[config.mk]
export PLATFORM = asap7
export DESIGN_NAME = muldiv_unit
export DESIGN_NICKNAME = d
export VERILOG_FILES = /design/src/rtl/muldiv_unit.sv
export SDC_FILE = /design/constraint.sdc
export NUM_CORES = 1
export LEC_CHECK = 0
export ABC_AREA = 1
export BUFFER_PORTS_ARGS = -buffer_cell BUFx2_ASAP7_75t_R
export CAP_MARGIN = 25
export CELL_PAD_IN_SITES_DETAIL_PLACEMENT = 2
export CELL_PAD_IN_SITES_GLOBAL_PLACEMENT = 2
export CORE_ASPECT_RATIO = 0.9
export CORE_MARGIN = 1
export CORE_UTILIZATION = 35
export CORNER = TC
export DETAILED_ROUTE_END_ITERATION = 7
export PLACE_DENSITY_LB_ADDON = 0.1
export REMOVE_ABC_BUFFERS = 1
export SKIP_CTS_REPAIR_TIMING = 1
export SYNTH_ARGS = -nofsm -noshare
export SYNTH_HDL_FRONTEND = slang
export SYNTH_SLANG_ARGS = --single-unit
[constraint.sdc]
# times in ps, capacitances in fF
create_clock -name clk -period 879 [get_ports clk]
set_input_delay 175.8 -clock clk [delete_from_list [all_inputs] [get_ports clk]]
set_output_delay 175.8 -clock clk [all_outputs]
set_load 2 [all_outputs]
[src/rtl/muldiv_unit.sv]
// muldiv_unit
// Iterative 32-bit multiply/divide unit (MULTU, MULT, DIVU, DIV).
// One result bit is produced per cycle over 32 RUN cycles. A final FIX cycle
// applies the sign correction and writes the HI/LO result registers.
//
// Ports
//   clk        rising-edge clock
//   rst        synchronous active-high reset
//   Start      request, sampled only while idle
//   Op         00 MULTU, 01 MULT, 10 DIVU, 11 DIV
//   OperandA   multiplicand / dividend (register file ReadData1)
//   OperandB   multiplier / divisor    (register file ReadData2)
//   Busy       operation in progress
//   Done       one-cycle pulse, Hi/Lo valid from this cycle
//   DivByZero  divide with OperandB = 0 (valid with Done, held until next op)
//   Hi         product upper word / remainder
//   Lo         product lower word / quotient
//
// state | meaning
// IDLE  | waiting for Start
// RUN   | 32 iterations, count 31 down to 0
// FIX   | sign correction, Hi/Lo write, Done pulse
module muldiv_unit #(
    parameter int WIDTH = 32
) (
    input  logic             clk,
    input  logic             rst,
    input  logic             Start,
    input  logic [1:0]       Op,
    input  logic [WIDTH-1:0] OperandA,
    input  logic [WIDTH-1:0] OperandB,
    output logic             Busy,
    output logic             Done,
    output logic             DivByZero,
    output logic [WIDTH-1:0] Hi,
    output logic [WIDTH-1:0] Lo
);

    localparam int CW = $clog2(WIDTH);

    typedef enum logic [1:0] {
        IDLE = 2'd0,
        RUN  = 2'd1,
        FIX  = 2'd2
    } state_t;

    state_t state, nextState;

    logic [CW-1:0]      count;
    // Multiply: {partial product high, multiplier being shifted out}.
    // Divide:   {partial remainder, dividend shifting into quotient}.
    logic [2*WIDTH-1:0] acc;
    logic               opDiv;
    logic [WIDTH-1:0]   magA;
    logic [WIDTH-1:0]   magB;
    logic               negRes;
    logic               negRem;
    logic [WIDTH-1:0]   hiReg;
    logic [WIDTH-1:0]   loReg;
    logic               dbzReg;
    logic               doneReg;

    logic               accept;
    logic               signA;
    logic               signB;
    logic [WIDTH-1:0]   absA;
    logic [WIDTH-1:0]   absB;

    logic [WIDTH-1:0]   addend;
    logic [WIDTH:0]     mulSum;
    logic [WIDTH:0]     divShift;
    logic               divGe;
    logic [WIDTH-1:0]   divDiff;

    logic [WIDTH-1:0]   quo;
    logic [WIDTH-1:0]   rem;
    logic               isDbz;

    // Only odd opcodes (MULT, DIV) are signed.
    assign signA  = Op[0] & OperandA[WIDTH-1];
    assign signB  = Op[0] & OperandB[WIDTH-1];
    assign absA   = signA ? -OperandA : OperandA;
    assign absB   = signB ? -OperandB : OperandB;
    assign accept = (state == IDLE) && Start;

    // Shift-add step: add multiplicand when the current multiplier bit is set,
    // then shift the whole accumulator right, carry included.
    assign addend = acc[0] ? magA : '0;
    assign mulSum = {1'b0, acc[2*WIDTH-1:WIDTH]} + {1'b0, addend};

    // Restoring step: shift the next dividend bit into the remainder and keep
    // the difference only when it does not go negative. The compare needs the
    // 33rd bit; the difference itself always fits in WIDTH bits when taken.
    assign divShift = {acc[2*WIDTH-1:WIDTH], acc[WIDTH-1]};
    assign divGe    = divShift >= {1'b0, magB};
    assign divDiff  = divShift[WIDTH-1:0] - magB;

    assign quo   = acc[WIDTH-1:0];
    assign rem   = acc[2*WIDTH-1:WIDTH];
    assign isDbz = (magB == '0);

    always_comb begin
        nextState = state;
        case (state)
            IDLE:    if (Start) nextState = RUN;
            RUN:     if (count == '0) nextState = FIX;
            FIX:     nextState = IDLE;
            default: nextState = IDLE;
        endcase
    end

    always_ff @(posedge clk) begin
        if (rst) begin
            state <= IDLE;
        end else begin
            state <= nextState;
        end
    end

    always_ff @(posedge clk) begin
        if (rst) begin
            count   <= '0;
            acc     <= '0;
            opDiv   <= 1'b0;
            magA    <= '0;
            magB    <= '0;
            negRes  <= 1'b0;
            negRem  <= 1'b0;
            hiReg   <= '0;
            loReg   <= '0;
            dbzReg  <= 1'b0;
            doneReg <= 1'b0;
        end else begin
            doneReg <= (state == FIX);
            if (accept) begin
                count  <= CW'(WIDTH - 1);
                opDiv  <= Op[1];
                magA   <= absA;
                magB   <= absB;
                negRes <= signA ^ signB;
                negRem <= signA;
                acc    <= Op[1] ? {{WIDTH{1'b0}}, absA} : {{WIDTH{1'b0}}, absB};
            end else if (state == RUN) begin
                count <= count - 1'b1;
                if (opDiv) begin
                    acc <= {(divGe ? divDiff : divShift[WIDTH-1:0]), acc[WIDTH-2:0], divGe};
                end else begin
                    acc <= {mulSum, acc[WIDTH-1:1]};
                end
            end else if (state == FIX) begin
                if (!opDiv) begin
                    {hiReg, loReg} <= negRes ? -acc : acc;
                    dbzReg         <= 1'b0;
                end else if (isDbz) begin
                    // Return the dividend as latched; negRem carries its sign.
                    hiReg  <= negRem ? -magA : magA;
                    loReg  <= '1;
                    dbzReg <= 1'b1;
                end else begin
                    loReg  <= negRes ? -quo : quo;
                    hiReg  <= negRem ? -rem : rem;
                    dbzReg <= 1'b0;
                end
            end
        end
    end

    assign Busy      = (state != IDLE);
    assign Done      = doneReg;
    assign DivByZero = dbzReg;
    assign Hi        = hiReg;
    assign Lo        = loReg;

endmodule

Word-level counts from Yosys, hierarchy flattened. Cells that the tools add are included.

RAM bits: 0. Register bits: 204. Output and inout bits: 67. Memory bits (read-only): 0. Logic and storage cells: 62. Bits in latches: 0. Memories: 0. Bits of input ports: 69.

Bitwise logic cells: 5. Reductions and logical operators: 8. Multiply operators: 0. Add/sub/neg operators: 9. Div/mod/pow operators: 0. Eq/ne operators: 4. Shift operators: 0. Muxes and demuxes: 23. Magnitude comparators: 1.

Operators by type and width (count): $mux 32 (12); $mux 64 (4); $neg 32->32 (5); $neg 64->64 (1); $add 32x32->33 (1); $ge 33x32->1 (1); $logic_not 32->1 (1); $sub 32x32->32 (1); $mux 5 (2); $logic_not 5->1 (1); $sub 5x1->5 const B (1); $mux 2 (2); $ne 2x2->1 const B (2); $pmux 2 s2 (1); $reduce_bool 2->1 (2); $reduce_and 3->1 (1); $and 1x1->1 (2); $eq 2x1->1 const B (1); $eq 2x2->1 const B (1); $logic_not 2->1 (1); $mux 1 (2); $not 1->1 (2); $reduce_and 2->1 (1); $logic_and 1x1->1 (1); $xor 1x1->1 (1).

Depth between registers and ports, before layout. Gate-level depths: netlist (run 1).

Word-level depth: 5. Gate-level depth with buffers: 16. Depth with buffers taken out: 16.

Worst setup path after synthesis (run 1). Ideal clock, no wire load.

Kind: in2reg. From: input port OperandB[0]. To: register acc[20]. Path buffers: 1. Data required time: 861.6 ps. Stages: 9. Library setup time: 17.4 ps. Data arrival time: 415.7 ps. Path slack: 445.9 ps. Path through: INVx1 > AND3x1 > AND3x1 > BUFx2 > AND3x1 > NOR2x1 > XOR2x2 > AO21x1 > OA21x2.

Word-level cells in the longest chain between the ends: 4.

RTL lines: start: declaration (line 31) `input logic [WIDTH-1:0] OperandB,`; $neg 32->32 (line 83) `assign absB = signB ? -OperandB : OperandB;`; $mux 32 (line 83); $mux 32 (line 142) `acc <= Op[1] ? {{WIDTH{1'b0}}, absA} : {{WIDTH{1'b0}}, absB};`; $mux 64 (line 135) `if (accept) begin`; end signal: assignment (line 142); end signal: assignment (line 146) `acc <= {(divGe ? divDiff : divShift[WIDTH-1:0]), acc[WIDTH-2:0], divGe};`; end signal: assignment (line 148) `acc <= {mulSum, acc[WIDTH-1:1]};`; end: declaration (line 52) `logic [2*WIDTH-1:0] acc;`.

No other way between the ends. A chain may end at the register's enable or synchronous reset.

Worst setup path in the final report (run 1).
From: register magB[23]. To: register hiReg[25] (netlist: Hi[25]).

Word-level cells in the longest chain between the ends: 3.

RTL lines: start: declaration (line 55) `logic [WIDTH-1:0] magB;`; start signal: assignment (line 139) `magB <= absB;`; $logic_not 32->1 (line 100) `assign isDbz = (magB == '0);`; $mux 32 (line 154) `end else if (isDbz) begin`; $mux 32 (line 151) `if (!opDiv) begin`; end signal: assignment (line 152) `{hiReg, loReg} <= negRes ? -acc : acc;`; end signal: assignment (line 156) `hiReg <= negRem ? -magA : magA;`; end signal: assignment (line 161) `hiReg <= negRem ? -rem : rem;`; end: declaration (line 58) `logic [WIDTH-1:0] hiReg;`.

No other way between the ends.

==> flow_summary.html, run 1 <==
<table>
<tr><th>Metric</th><th>Value</th></tr>
<tr><th colspan="2">Die</th></tr>
<tr><td>Total core area</td><td>952.7 µm²</td></tr>
<tr><td>Number of top-level pins</td><td>between 100 and 150</td></tr>
<tr><td>Floorplan die width</td><td>34.70 µm</td></tr>
<tr><td>Initial core utilization</td><td>between 30% and 40%</td></tr>
<tr><td>DIE HEIGHT</td><td>31.43 µm</td></tr>
<tr><td>Number of core rows</td><td>between 100 and 150</td></tr>
<tr><td>Die ar.</td><td>0.001090 mm²</td></tr>
<tr><th colspan="2">Clocking</th></tr>
<tr><td>Number of levels in the clock H-tree</td><td>1</td></tr>
<tr><td>Clock tree from TritonCTS</td><td>built</td></tr>
<tr><td>Buffer depth of the longest clock path</td><td>3</td></tr>
<tr><td>Clock transition at the registers of the reported paths</td><td>~16 ps</td></tr>
<tr><td>CTS Buf Count</td><td>16</td></tr>
<tr><td>Clock Root Buffer</td><td>BUFx8</td></tr>
<tr><td>Insertion delay to the later sink of the worst-skew pair</td><td>roughly 94 ps</td></tr>
<tr><td>Number of clock sinks</td><td>204</td></tr>
<tr><th colspan="2">Global routing</th></tr>
<tr><td>Global route overflow</td><td>0</td></tr>
<tr><td>Total global-route track usage</td><td>between 10 and 15%</td></tr>
<tr><td>Number of global-route vias before repair</td><td>26.08k</td></tr>
<tr><td>First-pass GRT wire length</td><td>18150 µm</td></tr>
<tr><td>Pin count of the biggest net entering global routing</td><td>64</td></tr>
<tr><th colspan="2">Synthesis</th></tr>
<tr><td>Warnings from Yosys</td><td>1</td></tr>
<tr><td>Post-synthesis cell type count</td><td>42</td></tr>
<tr><td>Synth area leader</td><td>DFFHQNx1</td></tr>
<tr><td>Share of synthesized area occupied by flip-flops and latches</td><td>17.66%</td></tr>
<tr><td>Cell count after synthesis</td><td>3100</td></tr>
<tr><td>Cell area after synthesis</td><td>between 300 and 400 µm²</td></tr>
<tr><td>Fraction of synthesized cell area taken by the top area cell type</td><td>17.66%</td></tr>
<tr><td>Syn avg cell area</td><td>0.1086 µm²</td></tr>
<tr><td>Leading register cell type out of synthesis</td><td>DFFHQNx1</td></tr>
<tr><td>Cell types with the largest area share after synthesis</td><td>DFFHQNx1 (18%), OAI21x1 (9.9%), AOI21x1 (9.8%), NOR2x1 (7.7%), NAND2x1 (7.3%)</td></tr>
<tr><td>Post-synthesis async set-or-reset flop share</td><td>0%</td></tr>
<tr><td>Number of storage elements in the synthesis netlist</td><td>204</td></tr>
<tr><th colspan="2">Timing</th></tr>
<tr><td>Final Hold Fails</td><td>0</td></tr>
<tr><td>Worst slew margin relative to its limit</td><td>around an eighth</td></tr>
<tr><td>Final Hold Slack</td><td>63.04 ps</td></tr>
<tr><td>Max Clk Rate</td><td>1529 MHz</td></tr>
<tr><td>Final period demand of the worst path</td><td>654.1 ps</td></tr>
<tr><td>Share of the clock period used by the worst path after layout</td><td>74.42%</td></tr>
<tr><td>Setup repair after global routing missed its margin</td><td>false</td></tr>
<tr><td>Setup TNS after final layout</td><td>0 ps</td></tr>
<tr><td>Setup violators final</td><td>0</td></tr>
<tr><td>Worst clock skew</td><td>between 10 and 15 ps</td></tr>
<tr><td>Worst Max-Slew Pin Slew</td><td>279.3 ps</td></tr>
<tr><td>Max-slew violations</td><td>0</td></tr>
<tr><th colspan="2">Cells and area</th></tr>
<tr><td>Final layout net count</td><td>3184</td></tr>
<tr><td>Fraction of layout instances using a drive strength above 1</td><td>roughly a quarter</td></tr>
<tr><td>Number of inserted filler cells in the final layout</td><td>6086</td></tr>
<tr><td>Area delta synth-&gt;final</td><td>4.039%</td></tr>
<tr><td># diodes</td><td>0</td></tr>
<tr><th colspan="2">Flow run</th></tr>
<tr><td>Number of maximum-capacitance violations</td><td>0</td></tr>
<tr><th colspan="2">Power</th></tr>
<tr><td>Clock power frac</td><td>23.5%</td></tr>
<tr><td>Int Power</td><td>653.6 µW</td></tr>
<tr><td>Share of total power in combinational logic</td><td>45.5%</td></tr>
<tr><td>Total leakage power</td><td>0.3229 µW</td></tr>
<tr><td>Worst ir drop on vdd</td><td>2303 µV</td></tr>
<tr><td>Power per Cell Area</td><td>3249 mW/mm²</td></tr>
<tr><td>Share of power burned in registers</td><td>31.1%</td></tr>
<tr><td>NetSw</td><td>484.3 µW</td></tr>
<tr><td>Sw frac</td><td>42.55%</td></tr>
<tr><th colspan="2">Critical path</th></tr>
<tr><td>Required time of the critical path</td><td>about 960 ps</td></tr>
<tr><td>Maximum fanout count along the critical path</td><td>15</td></tr>
<tr><td>Reg2Reg Setup Slack</td><td>225 ps</td></tr>
<tr><td>Category of the worst setup path capture point</td><td>register</td></tr>
<tr><td>RR Endpoint</td><td>Hi[25]$_SDFFE_PP0P_</td></tr>
<tr><td>Depth of the most critical reg-to-reg path</td><td>12</td></tr>
<tr><td>Setup crit end</td><td>Hi[25]$_SDFFE_PP0P_</td></tr>
<tr><td>Arrival @ worst endpoint</td><td>730 ps</td></tr>
<tr><td>Startpoint of the lowest-slack register-to-register path</td><td>magB[23]$_SDFFE_PP0P_</td></tr>
<tr><td>Crit path kind</td><td>register to register</td></tr>
<tr><td>Beginning of the critical path</td><td>magB[23]$_SDFFE_PP0P_</td></tr>
<tr><td>Startpoint type of the worst setup path</td><td>register</td></tr>
<tr><th colspan="2">Route</th></tr>
<tr><td>Post-detailed-route via-to-cell ratio</td><td>roughly 8.3</td></tr>
<tr><td>Number of vias in the routed layout</td><td>28.31k</td></tr>
<tr><td>Number of nets still failing antenna checks after routing</td><td>0</td></tr>
<tr><td>Routed wirelength normalized by instance count</td><td>just under 4 µm</td></tr>
<tr><td>DRC marker count from the first detailed-route iteration</td><td>462</td></tr>
<tr><td>Drt drc</td><td>0</td></tr>
<tr><td>Number of search-and-repair iterations in the first detailed-routing pass</td><td>4</td></tr>
<tr><td>Routed wire length</td><td>13120 µm</td></tr>
<tr><th colspan="2">Place</th></tr>
<tr><td>IO buf count</td><td>135</td></tr>
<tr><td>Half-perimeter wire length after detailed placement</td><td>10530 µm</td></tr>
<tr><td>RD Place Congestion</td><td>0.6264</td></tr>
<tr><th colspan="2">Worst hold path</th></tr>
<tr><td>Number of instances on the worst hold path</td><td>1</td></tr>
<tr><td>Class of the tightest hold or removal check</td><td>register to register</td></tr>
<tr><th colspan="2">Run status</th></tr>
<tr><td>Run status</td><td>finished clean</td></tr>
</table>
==> metrics by stage <==
step           util [%]  instances  worst slack [ps]  power [µW]  instance area, µm²
2_1_floorplan         -       2933            -150.8       769.5               323.0
3_3_place_gp      36.03       3366             271.5       869.3               343.2
3_5_place_dp      36.03       3366             266.8       873.4               343.2
4_1_cts           36.78       3394             256.4        1135               350.4
5_1_grt           36.78       3394             224.7        1169               350.4
6_report          36.78       3394             224.9        1138               350.4
==> cell usage in the layout (no fill, tap or decap), types with 11 or more instances in the layout <==
master | synthesis | routed
AO221x1 | 31 | 31
AOI211x1 | 11 | 11
BUFx16f | 0 | 13
AND4x1 | 43 | 43
INVx2 | 9 | 13
AO21x1 | 253 | 253
BUFx3 | 20 | 28
XOR2x2 | 147 | 147
AND3x1 | 99 | 99
AOI21x1 | 284 | 284
AND2x2 | 136 | 136
NOR3x1 | 13 | 13
OAI21x1 | 287 | 287
BUFx2 | 125 | 137
INVx1 | 413 | 407
OA21x2 | 225 | 225
NAND2x1 | 282 | 282
XNOR2x2 | 36 | 36
OA211x2 | 13 | 13
DFFHQNx1 | 204 | 201
OR3x1 | 60 | 60
NAND3x1 | 35 | 35
NOR2x1 | 298 | 298
==> cells by family (layout without fill, tap and decap cells) <==
family / count (synthesis) / after routing / synth area share, %
AOI/OAI and AO/OA: 1116 / 1116 / 36.07
xor gates and xnor gates: 184 / 184 / 8.767
adders and majority gates: 4 / 4 / 0.1992
buffers and inverters: 590 / 613 / 9.642
DFF: 204 / 204 / 17.66
and+or+nand+nor: 1002 / 1002 / 27.65
==> worst min path at each step <==
stage / from / endpoint / slack (ps)
after floorplan: Lo[26]$_SDFFE_PP0P_ / Lo[26]$_SDFFE_PP0P_ / 58
after global placement: Lo[26]$_SDFFE_PP0P_ / Lo[26]$_SDFFE_PP0P_ / 62
after detailed placement: Lo[26]$_SDFFE_PP0P_ / Lo[26]$_SDFFE_PP0P_ / 62
after CTS: Lo[26]$_SDFFE_PP0P_ / Lo[26]$_SDFFE_PP0P_ / 63
after global routing: Lo[26]$_SDFFE_PP0P_ / Lo[26]$_SDFFE_PP0P_ / 66
final: Lo[26]$_SDFFE_PP0P_ / Lo[26]$_SDFFE_PP0P_ / 63
==> registers in the layout, indices dropped and copies added (netlist names) <==
signal     count
acc           64
magB          32
DivByZero      1
magA          32
Done           1
opDiv          1
Hi            32
negRes         1
Lo            32
count          5
negRem         1
state          2
==> power by group through the flow <==
| stage | clock (µW) | sequential, µW | combinational (µW) |
|---|---|---|---|
| 2_1_floorplan | 0 | 352 | 418 |
| 3_3_place_gp | 0 | 361 | 508 |
| 3_5_place_dp | 0 | 361 | 512 |
| 4_1_cts | 269 | 353 | 514 |
| 5_1_grt | 279 | 354 | 536 |
| 6_report | 267 | 354 | 517 |
==> worst max-delay path, cell delays in order, from the launching register on <==
cell and delay [ps]:
DFFHQNx1 89, AND4x1 44, AND4x1 36, NAND2x1 12, BUFx3 30, INVx2 69
NAND2x1 64, NAND2x1 104, INVx2 78, OAI21x1 26, OAI21x1 17, OAI21x1 14
AOI21x1 16
==> Yosys cell counts (all sizes together), types with 43 or more instances <==
library cell,n
NOR2,305
AO21,253
BUF,167
AND4,43
INV,423
OR3,60
OA21,225
AND2,137
NAND2,290
XOR2,148
AND3,99
OAI21,287
AOI21,284
DFFHQN,204
==> layer usage <==
layer / share of wire (%) / vias up / wire [µm] / GRT usage [%]
M7: 0.030 / - / 4 / 0
M6: 0 / 4 / 0 / 0
M5: 1.8 / 4 / 237 / 1.667
M4: 7.7 / 144 / 1011 / 3.657
M3: 48 / 1395 / 6263 / 28.38
M2: 43 / 16480 / 5602 / 34.34
M1: - / 10280 / - / -
==> layout make-up <==
cell class              count  area, µm²  area share [%]
multi-input cells        2306      244.8           69.87
flip-flops and latches    204      59.53           16.99
inverters                 423      18.79           5.364
repair buffers            162      12.22           3.487
well taps                 271      7.902           2.256
clock buffers              24      5.992           1.710
clock inverters             4      1.123          0.3204
Power figures use the tool's default switching activity.
==> run 2: changes to the inputs <==
==> constraint.sdc (replaced) <==
# times in ps, capacitances in fF
create_clock -name clk -period 570 [get_ports clk]
set_input_delay 114 -clock clk [delete_from_list [all_inputs] [get_ports clk]]
set_output_delay 114 -clock clk [all_outputs]
set_load 2 [all_outputs]
==> run 2 against run 1 <==
  * Non-clock buffer count grew 38
  * Sequential power grew 51%
  * Combinational power grew 57%
  * Utilization grew 0.43 points
  * Clock-buffer cell count shrank 2
  * Worst setup slack lost 140 ps
  * Final area grew 1.2%
  * Largest cell class unchanged
==> flow_summary.html, run 2 (synthesis gave the netlist of run 1 again) <==
<table>
<tr><th>Metric</th><th>Value</th></tr>
<tr><th colspan="2">Cells and area</th></tr>
<tr><td>Area delta synth-&gt;final</td><td>5.261% (was 4.039%)</td></tr>
<tr><td>Post-route cell area</td><td>354.5 µm² (was 350.4 µm²)</td></tr>
<tr><td>Fraction of layout instances using a drive strength above 1</td><td>26.30% (was 25.42%)</td></tr>
<tr><td>Post-Layout Cell Count</td><td>3431 (was 3394)</td></tr>
<tr><td>Commonest non-fill, non-tap cells in the layout</td><td>INVx1 (407), NOR2x1 (298), OAI21x1 (287) (unchanged)</td></tr>
<tr><td>Final layout net count</td><td>3222 (was 3184)</td></tr>
<tr><td>Largest register FFs</td><td>64 (unchanged)</td></tr>
<tr><td>Register containing the most flip-flops in the final layout</td><td>acc (unchanged)</td></tr>
<tr><td>Most common cell after layout, fill and taps aside</td><td>INVx1 (unchanged)</td></tr>
<tr><td># diodes</td><td>0 (unchanged)</td></tr>
<tr><th colspan="2">Global routing</th></tr>
<tr><td>Total global-route track usage</td><td>13.82% (was 14.05%)</td></tr>
<tr><td>M2 capacity usage during global routing</td><td>33.92% (was 34.34%)</td></tr>
<tr><td>Global-route M3 utilization</td><td>28.39% (was 28.38%)</td></tr>
<tr><td>First-pass GRT wire length</td><td>17940 µm (was 18150 µm)</td></tr>
<tr><td>Global route overflow</td><td>0 (unchanged)</td></tr>
<tr><td>Most congested layer reported by global routing</td><td>M2 (unchanged)</td></tr>
<tr><td>Pin count of the biggest net entering global routing</td><td>92 (was 64)</td></tr>
<tr><td>Number of global-route vias before repair</td><td>26.17k (was 26.08k)</td></tr>
<tr><td>M4 usage in global routing</td><td>2.900% (was 3.657%)</td></tr>
<tr><th colspan="2">Die</th></tr>
<tr><td>DIE HEIGHT</td><td>31.43 µm (unchanged)</td></tr>
<tr><td>Floorplan die width</td><td>34.70 µm (unchanged)</td></tr>
<tr><td>Die ar.</td><td>0.001090 mm² (unchanged)</td></tr>
<tr><td>Number of core rows</td><td>108 (unchanged)</td></tr>
<tr><td>Initial core utilization</td><td>35.35% (unchanged)</td></tr>
<tr><td>Number of top-level pins</td><td>136 (unchanged)</td></tr>
<tr><td>Total core area</td><td>952.7 µm² (unchanged)</td></tr>
<tr><th colspan="2">Worst hold path</th></tr>
<tr><td>Number of instances on the worst hold path</td><td>3 (was 1)</td></tr>
<tr><td>Class of the tightest hold or removal check</td><td>input pin to register (was register to register)</td></tr>
<tr><th colspan="2">Clocking</th></tr>
<tr><td>Clock tree from TritonCTS</td><td>built (unchanged)</td></tr>
<tr><td>Clock transition at the registers of the reported paths</td><td>16 ps (about the same)</td></tr>
<tr><td>Buffer depth of the longest clock path</td><td>3 (unchanged)</td></tr>
<tr><td>Number of levels in the clock H-tree</td><td>1 (unchanged)</td></tr>
<tr><td>CTS Buf Count</td><td>16 (unchanged)</td></tr>
<tr><td>Insertion delay to the later sink of the worst-skew pair</td><td>91 ps (was 94 ps)</td></tr>
<tr><td>Clock Root Buffer</td><td>BUFx8 (unchanged)</td></tr>
<tr><td>Number of clock sinks</td><td>204 (unchanged)</td></tr>
<tr><th colspan="2">Timing</th></tr>
<tr><td>Worst clock skew</td><td>11.04 ps (was 11.14 ps)</td></tr>
<tr><td>Setup repair after global routing missed its margin</td><td>false (unchanged)</td></tr>
<tr><td>Final Hold Fails</td><td>0 (unchanged)</td></tr>
<tr><td>Worst Max-Slew Pin Slew</td><td>243.8 ps (was 279.3 ps)</td></tr>
<tr><td>Max Clk Rate</td><td>2079 MHz (was 1529 MHz)</td></tr>
<tr><td>Share of the clock period used by the worst path after layout</td><td>84.37% (was 74.42%)</td></tr>
<tr><td>Max-slew violations</td><td>0 (unchanged)</td></tr>
<tr><td>Worst slew margin relative to its limit</td><td>23.80% (was 12.72%)</td></tr>
<tr><td>Setup violators final</td><td>0 (unchanged)</td></tr>
<tr><td>Final period demand of the worst path</td><td>480.9 ps (was 654.1 ps)</td></tr>
<tr><td>Setup TNS after final layout</td><td>0 ps (unchanged)</td></tr>
<tr><th colspan="2">Route</th></tr>
<tr><td>Number of vias in the routed layout</td><td>28.69k (was 28.31k)</td></tr>
<tr><td>Number of search-and-repair iterations in the first detailed-routing pass</td><td>4 (unchanged)</td></tr>
<tr><td>Post-detailed-route via-to-cell ratio</td><td>8.363 (was 8.340)</td></tr>
<tr><td>Routed wirelength normalized by instance count</td><td>3.769 µm (was 3.865 µm)</td></tr>
<tr><td>Drt drc</td><td>0 (unchanged)</td></tr>
<tr><td>Number of nets still failing antenna checks after routing</td><td>0 (unchanged)</td></tr>
<tr><td>Routed wire length</td><td>12930 µm (was 13120 µm)</td></tr>
<tr><td>DRC marker count from the first detailed-route iteration</td><td>349 (was 462)</td></tr>
<tr><th colspan="2">Place</th></tr>
<tr><td>RD Place Congestion</td><td>0.6218 (was 0.6264)</td></tr>
<tr><td>IO buf count</td><td>135 (unchanged)</td></tr>
<tr><td>Cell Count Post-Placement</td><td>3404 (was 3366)</td></tr>
<tr><td>Area of placed instances</td><td>346.9 µm² (was 343.2 µm²)</td></tr>
<tr><td>Half-perimeter wire length after detailed placement</td><td>10470 µm (was 10530 µm)</td></tr>
<tr><th colspan="2">Critical path</th></tr>
<tr><td>Maximum single-stage delay on the critical path</td><td>85 ps (was 104 ps)</td></tr>
<tr><td>Arrival @ worst endpoint</td><td>557 ps (was 730 ps)</td></tr>
<tr><td>Library cell contributing the largest single delay on the critical path</td><td>DFFHQNx2 (was NAND2x1)</td></tr>
<tr><td>Worst path depth</td><td>13 (was 12)</td></tr>
<tr><td>Cells along the critical path</td><td>BUFx6f, OR3x1, NAND2x1, NOR2x1, NAND2x1, NOR2x1, NAND2x1, INVx1, OAI21x1, NAND3x1, AOI21x1, AOI21x1, OAI21x1 (was AND4x1, AND4x1, NAND2x1, BUFx3, INVx2, NAND2x1, NAND2x1, INVx2, OAI21x1, OAI21x1, OAI21x1, AOI21x1)</td></tr>
<tr><td>Most numerous cell on the critical path</td><td>NAND2x1</td></tr>
<tr><td>Maximum fanout count along the critical path</td><td>41 (was 15)</td></tr>
<tr><td>CP top delay family</td><td>simple AND/OR/NAND/NOR gates (unchanged)</td></tr>
<tr><td>Crit path kind</td><td>register to register (unchanged)</td></tr>
<tr><td>Depth of the most critical reg-to-reg path</td><td>13 (was 12)</td></tr>
<tr><td>Number of buffer and inverter instances along the worst setup path</td><td>2 (was 3)</td></tr>
<tr><td>Startpoint type of the worst setup path</td><td>register (unchanged)</td></tr>
<tr><td>Category of the worst setup path capture point</td><td>register (unchanged)</td></tr>
<tr><td>Required time of the critical path</td><td>646 ps (was 955 ps)</td></tr>
<tr><th colspan="2">Run status</th></tr>
<tr><td>Run status</td><td>finished clean (unchanged)</td></tr>
<tr><th colspan="2">Flow run</th></tr>
<tr><td>Number of maximum-capacitance violations</td><td>0 (unchanged)</td></tr>
<tr><th colspan="2">Power</th></tr>
<tr><td>Total leakage power</td><td>0.3299 µW (was 0.3229 µW)</td></tr>
<tr><td>Total chip power</td><td>1758 µW (was 1138 µW)</td></tr>
<tr><td>Power per Cell Area</td><td>4958 mW/mm² (was 3249 mW/mm²)</td></tr>
<tr><td>Worst ir drop on vdd</td><td>3054 µV (was 2303 µV)</td></tr>
</table>
## run 2: cell types whose count changed in the layout (fill, tap and decap cells not counted), sizes merged
cell	before	now
CKINVDC	3	5
INV	424	423
BUF	186	222
## run 2: power by group
part / internal (µW) / switching, µW
Combinational: 316 / 494
Sequential: 473 / 60.1
Clock: 222 / 192
Total: 1010 / 746
## run 2: path summary, 6_finish.rpt
check | start | end | slack, ps
min reg2reg | Hi[25]$_SDFFE_PP0P_ | Hi[25]$_SDFFE_PP0P_ | 66
max | acc[0]$_SDFFE_PP0P_ | acc[59]$_SDFFE_PP0P_ | 89
min | OperandA[0] | magA[0]$_SDFFE_PP0P_ | 62
max reg2reg | acc[0]$_SDFFE_PP0P_ | acc[59]$_SDFFE_PP0P_ | 89
## run 2: final cells by class
class	count	area, µm²
Fill cell	6058	598.2
Timing Repair Buffer	200	15.89
Multi-Input combinational cell	2306	244.8
Clock buffer	22	5.861
Sequential cell	204	59.53
Tap cell	271	7.902
Inverter	423	18.79
Clock inverter	5	1.691
## run 2: worst register-to-register path, stage by stage, from the launching register on
cell,delay (ps)
DFFHQNx2,85
BUFx6f,38
OR3x1,111
NAND2x1,36
NOR2x1,31
NAND2x1,28
NOR2x1,25
NAND2x1,23
INVx1,14
OAI21x1,13
NAND3x1,15
AOI21x1,18
AOI21x1,17
OAI21x1,14
## run 2: stage by stage
step           utilization (%)  hold WS [ps]  worst slack [ps]
2_1_floorplan                -         57.84            -459.8
3_3_place_gp             36.42         64.59             112.8
3_5_place_dp             36.42         66.41             111.8
4_1_cts                  37.21         56.11             107.7
5_1_grt                  37.21         57.83             89.83
6_report                 37.21         62.18             89.08
## run 2: per-layer routing
metal	part of all wire, %	routed length [µm]
M2	43	5518
M3	49	6282
M4	6.9	891
M5	1.8	239
M6	0	0
M7	0	0
==> run 3: changes to the inputs <==
--- a/config.mk
+++ b/config.mk
@@ -5,7 +5,7 @@
 export SDC_FILE = /design/constraint.sdc
 export NUM_CORES = 1
 export LEC_CHECK = 0
-export ABC_AREA = 1
+export ABC_AREA = 0
 export BUFFER_PORTS_ARGS = -buffer_cell BUFx2_ASAP7_75t_R
 export CAP_MARGIN = 25
 export CELL_PAD_IN_SITES_DETAIL_PLACEMENT = 2
==> constraint.sdc (replaced) <==
# times in ps, capacitances in fF
create_clock -name clk -period 448 [get_ports clk]
set_input_delay 89.6 -clock clk [delete_from_list [all_inputs] [get_ports clk]]
set_output_delay 89.6 -clock clk [all_outputs]
set_load 2 [all_outputs]
==> run 3 against run 2 <==
  * The run now ends with negative setup slack unresolved
  * Synthesized area shrank 13%
  * Synthesized cell count down 19%
  * Clock skew fell by 1.2 ps
  * Largest cell class unchanged
  * Critical path type unchanged
  * First-iteration DRC count grew 23%
  * Critical endpoint is now acc[61]$_SDFFE_PP0P_
==> flow_summary.html, run 3 <==
<table>
<tr><th>Metric</th><th>Value</th></tr>
<tr><th colspan="2">Cells and area</th></tr>
<tr><td>FF+latch area</td><td>59.56 µm² (was 59.53 µm²)</td></tr>
<tr><td>Largest register FFs</td><td>64 (unchanged)</td></tr>
<tr><td>Register containing the most flip-flops in the final layout</td><td>acc (unchanged)</td></tr>
<tr><td>Area delta synth-&gt;final</td><td>16.42% (was 5.261%)</td></tr>
<tr><td>Commonest non-fill, non-tap cells in the layout</td><td>BUFx3 (332), AO21x1 (281), XNOR2x2 (270) (was INVx1 (407), NOR2x1 (298), OAI21x1 (287))</td></tr>
<tr><td>Multi-input combinational cell area</td><td>213.4 µm² (was 244.8 µm²)</td></tr>
<tr><td>Post-route cell area</td><td>342.2 µm² (was 354.5 µm²)</td></tr>
<tr><td>Final layout net count</td><td>2892 (was 3222)</td></tr>
<tr><td>Most common cell after layout, fill and taps aside</td><td>BUFx3 (was INVx1)</td></tr>
<tr><td># diodes</td><td>0 (unchanged)</td></tr>
<tr><td>Number of inserted filler cells in the final layout</td><td>5251 (was 6058)</td></tr>
<tr><td>Post-Layout Cell Count</td><td>3084 (was 3431)</td></tr>
<tr><td>Fraction of layout instances using a drive strength above 1</td><td>53.48% (was 26.30%)</td></tr>
<tr><th colspan="2">Place</th></tr>
<tr><td>Cell Count Post-Placement</td><td>3013 (was 3404)</td></tr>
<tr><td>Area of placed instances</td><td>327.4 µm² (was 346.9 µm²)</td></tr>
<tr><td>IO buf count</td><td>135 (unchanged)</td></tr>
<tr><td>RD Place Congestion</td><td>0.6008 (was 0.6218)</td></tr>
<tr><td>Half-perimeter wire length after detailed placement</td><td>8186 µm (was 10470 µm)</td></tr>
<tr><th colspan="2">Route</th></tr>
<tr><td>DRC marker count from the first detailed-route iteration</td><td>430 (was 349)</td></tr>
<tr><td>Number of search-and-repair iterations in the first detailed-routing pass</td><td>7 (was 4)</td></tr>
<tr><td>Routed wirelength normalized by instance count</td><td>3.423 µm (was 3.769 µm)</td></tr>
<tr><td>Number of vias in the routed layout</td><td>25.58k (was 28.69k)</td></tr>
<tr><td>Post-detailed-route via-to-cell ratio</td><td>8.295 (was 8.363)</td></tr>
<tr><td>Routed wire length</td><td>10560 µm (was 12930 µm)</td></tr>
<tr><td>Number of nets still failing antenna checks after routing</td><td>0 (unchanged)</td></tr>
<tr><td>Drt drc</td><td>0 (unchanged)</td></tr>
<tr><th colspan="2">Critical path</th></tr>
<tr><td>Maximum fanout count along the critical path</td><td>4 (was 41)</td></tr>
<tr><td>Reg2Reg Setup Slack</td><td>-44 ps (was 89 ps)</td></tr>
<tr><td>Arrival @ worst endpoint</td><td>572 ps (was 557 ps)</td></tr>
<tr><td>Cells along the critical path</td><td>BUFx6f, OR2x2, FAx1, BUFx3, AO21x1, AO21x1, AO221x1, AO21x1, AO31x2, AO221x1, AND5x1, OR2x2, XOR2x2, AO222x2 (was BUFx6f, OR3x1, NAND2x1, NOR2x1, NAND2x1, NOR2x1, NAND2x1, INVx1, OAI21x1, NAND3x1, AOI21x1, AOI21x1, OAI21x1)</td></tr>
<tr><td>Beginning of the critical path</td><td>acc[0]$_SDFFE_PP0P_ (unchanged)</td></tr>
<tr><td>Maximum single-stage delay on the critical path</td><td>68 ps (was 85 ps)</td></tr>
<tr><td>Most numerous cell on the critical path</td><td>AO21x1 (was NAND2x1)</td></tr>
<tr><td>Number of buffer and inverter instances along the worst setup path</td><td>2 (unchanged)</td></tr>
<tr><td>Crit path kind</td><td>register to register (unchanged)</td></tr>
<tr><td>CP top delay family</td><td>compound AO/OA/AOI/OAI gates (was simple AND/OR/NAND/NOR gates)</td></tr>
<tr><td>RR Endpoint</td><td>acc[61]$_SDFFE_PP0P_ (was acc[59]$_SDFFE_PP0P_)</td></tr>
<tr><td>Library cell contributing the largest single delay on the critical path</td><td>DFFHQNx2 (unchanged)</td></tr>
<tr><td>Category of the worst setup path capture point</td><td>register (unchanged)</td></tr>
<tr><td>Depth of the most critical reg-to-reg path</td><td>14 (was 13)</td></tr>
<tr><td>Required time of the critical path</td><td>528 ps (was 646 ps)</td></tr>
<tr><td>Startpoint type of the worst setup path</td><td>register (unchanged)</td></tr>
<tr><td>Startpoint of the lowest-slack register-to-register path</td><td>acc[0]$_SDFFE_PP0P_ (unchanged)</td></tr>
<tr><th colspan="2">Timing</th></tr>
<tr><td>Setup violators final</td><td>50 (was 0)</td></tr>
<tr><td>Setup repair after global routing missed its margin</td><td>true (was false)</td></tr>
<tr><td>Max Clk Rate</td><td>2032 MHz (was 2079 MHz)</td></tr>
<tr><td>Final period demand of the worst path</td><td>492.0 ps (was 480.9 ps)</td></tr>
<tr><td>Worst Max-Slew Pin Slew</td><td>215.3 ps (was 243.8 ps)</td></tr>
<tr><td>Final Hold Fails</td><td>0 (unchanged)</td></tr>
<tr><td>Worst slew margin relative to its limit</td><td>32.71% (was 23.80%)</td></tr>
<tr><td>Max-slew violations</td><td>0 (unchanged)</td></tr>
<tr><td>Setup TNS after final layout</td><td>-1027 ps (was 0 ps)</td></tr>
<tr><td>Final WS setup</td><td>-44.03 ps (was 89.08 ps)</td></tr>
<tr><td>Share of the clock period used by the worst path after layout</td><td>109.8% (was 84.37%)</td></tr>
<tr><td>Worst clock skew</td><td>9.807 ps (was 11.04 ps)</td></tr>
<tr><td>Final Hold Slack</td><td>40.27 ps (was 62.18 ps)</td></tr>
<tr><th colspan="2">Power</th></tr>
<tr><td>Total chip power</td><td>2185 µW (was 1758 µW)</td></tr>
<tr><td>Total leakage power</td><td>0.3669 µW (was 0.3299 µW)</td></tr>
<tr><td>Worst ir drop on vdd</td><td>2630 µV (was 3054 µV)</td></tr>
<tr><td>Power per Cell Area</td><td>6385 mW/mm² (was 4958 mW/mm²)</td></tr>
<tr><th colspan="2">Clocking</th></tr>
<tr><td>Clock transition at the registers of the reported paths</td><td>16 ps (about the same)</td></tr>
<tr><td>Clock tree from TritonCTS</td><td>built (unchanged)</td></tr>
<tr><td>CTS Buf Count</td><td>16 (unchanged)</td></tr>
<tr><td>Number of clock sinks</td><td>204 (unchanged)</td></tr>
<tr><td>Buffer depth of the longest clock path</td><td>3 (unchanged)</td></tr>
<tr><td>Number of levels in the clock H-tree</td><td>1 (unchanged)</td></tr>
<tr><td>Insertion delay to the later sink of the worst-skew pair</td><td>90 ps (was 91 ps)</td></tr>
<tr><td>Clock Root Buffer</td><td>BUFx8 (unchanged)</td></tr>
<tr><th colspan="2">Synthesis</th></tr>
<tr><td>Cell types with the largest area share after synthesis</td><td>DFFHQNx1 (20%), XNOR2x2 (15%), AO21x1 (8.5%), AND2x2 (6.6%), OA211x2 (5.4%) (was DFFHQNx1 (18%), OAI21x1 (9.9%), AOI21x1 (9.8%), NOR2x1 (7.7%), NAND2x1 (7.3%))</td></tr>
<tr><td>Synth area leader</td><td>DFFHQNx1 (unchanged)</td></tr>
<tr><td>Leading register cell type out of synthesis</td><td>DFFHQNx1 (unchanged)</td></tr>
<tr><td>Most numerous cell types in the synthesized netlist</td><td>AO21x1 (284), XNOR2x2 (270), AND2x2 (221) (was INVx1 (413), NOR2x1 (298), OAI21x1 (287))</td></tr>
<tr><td>Warnings from Yosys</td><td>1 (unchanged)</td></tr>
<tr><td>Number of storage elements in the synthesis netlist</td><td>204 (unchanged)</td></tr>
<tr><td>Dominant cell by count in the synthesized netlist</td><td>AO21x1 (was INVx1)</td></tr>
<tr><td>Post-synthesis async set-or-reset flop share</td><td>0% (unchanged)</td></tr>
<tr><td>Cell count after synthesis</td><td>2497 (was 3100)</td></tr>
<tr><td>Post-synthesis cell type count</td><td>41 (was 42)</td></tr>
<tr><td>Syn avg cell area</td><td>0.1177 µm² (was 0.1086 µm²)</td></tr>
<tr><td>Share of synthesized area occupied by flip-flops and latches</td><td>20.24% (was 17.66%)</td></tr>
<tr><td>Fraction of synthesized cell area taken by the top area cell type</td><td>20.24% (was 17.66%)</td></tr>
<tr><td>Cell area after synthesis</td><td>293.9 µm² (was 336.8 µm²)</td></tr>
<tr><th colspan="2">Worst hold path</th></tr>
<tr><td>Class of the tightest hold or removal check</td><td>input pin to register (unchanged)</td></tr>
<tr><td>Sink of the worst hold path</td><td>magB[18]$_SDFFE_PP0P_ (was magA[0]$_SDFFE_PP0P_)</td></tr>
<tr><td>Number of instances on the worst hold path</td><td>3 (unchanged)</td></tr>
<tr><td>Hold_sp</td><td>OperandB[18] (was OperandA[0])</td></tr>
<tr><th colspan="2">Global routing</th></tr>
<tr><td>Pin count of the biggest net entering global routing</td><td>89 (was 92)</td></tr>
<tr><td>Global route overflow</td><td>0 (unchanged)</td></tr>
<tr><td>Total global-route track usage</td><td>12.62% (was 13.82%)</td></tr>
<tr><td>Number of global-route vias before repair</td><td>23.30k (was 26.17k)</td></tr>
<tr><td>First-pass GRT wire length</td><td>14840 µm (was 17940 µm)</td></tr>
<tr><th colspan="2">Die</th></tr>
<tr><td>Initial core utilization</td><td>35.33% (was 35.35%)</td></tr>
<tr><td>Die ar.</td><td>959.9 µm² (was 0.001090 mm²)</td></tr>
<tr><td>Total core area</td><td>832.0 µm² (was 952.7 µm²)</td></tr>
<tr><td>Number of top-level pins</td><td>136 (unchanged)</td></tr>
<tr><td>Floorplan die width</td><td>32.55 µm (was 34.70 µm)</td></tr>
<tr><td>Number of core rows</td><td>101 (was 108)</td></tr>
<tr><td>DIE HEIGHT</td><td>29.49 µm (was 31.43 µm)</td></tr>
<tr><th colspan="2">Run status</th></tr>
<tr><td>Run status</td><td>finished, violations left (was finished clean)</td></tr>
<tr><td>Violated checks</td><td>negative setup slack</td></tr>
<tr><th colspan="2">Flow run</th></tr>
<tr><td>Number of maximum-capacitance violations</td><td>0 (unchanged)</td></tr>
</table>
## run 3: cell types whose count changed after synthesis, moves of 75 or more
cell     change
XOR2x2      -88
XNOR2x2    +234
NOR2x1     -197
OA21x2     -112
AOI21x1    -241
NAND2x1    -133
OAI21x1    -257
BUFx2       +75
AND2x2      +85
OA211x2    +123
INVx1      -218
## run 3: worst min-delay path: stages
cell,delay [ps]
BUFx2,17
XOR2x2,25
AOI21x1,9
## run 3: cell families (layout without fill, tap and decap cells)
family,count (synthesis),count (layout),synth area share (%)
compound gates,760,760,28.43
simple gates,757,757,23.21
buf+inv,401,735,8.040
xor+xnor,331,331,18.07
flops,204,204,20.24
fa+ha+maj,44,44,2.014
## run 3: final cells by class
cell class	instances	area share [%]
tap	253	2.156
multi-input combinational	1892	62.36
clock buffer	25	1.964
sequential	204	17.40
clock inverter	3	0.07243
timing repair buffer	512	13.53
inverter	195	2.518
## run 3: worst max path at each step
stage,to,slack (ps),cells past startpoint
floorplan,acc[58]$_SDFFE_PP0P_,-326,11
global placement,acc[29]$_SDFFE_PP0P_,-117,12
detailed placement,acc[29]$_SDFFE_PP0P_,-124,12
CTS,acc[59]$_SDFFE_PP0P_,-56,14
global route,acc[61]$_SDFFE_PP0P_,-50,14
finish,acc[61]$_SDFFE_PP0P_,-44,14
## run 3: metrics by stage
stage	worst slack [ps]	utilization [%]
CTS	-55.60	40.18
detailed placement	-124.2	39.35
global route	-49.51	41.13
global placement	-117.4	39.35
floorplan	-326.4	-
finish	-44.03	41.13
## run 3: per-layer routing
layer	wire length [µm]	vias to the layer above	global-route usage, %
M3	5195	1168	26.92
M2	4525	14980	30.45
M4	638	156	1.773
M6	0	0	0
M1	-	9280	-
M7	0	-	0
M5	198	0	1.620
## run 3: where the power goes
part | switching, µW | total (µW) | internal [µW] | leakage (µW)
combinational | 467 | 990 | 522 | 0.310
clock | 231 | 548 | 317 | 0.0107
sequential | 46.1 | 647 | 601 | 0.0458
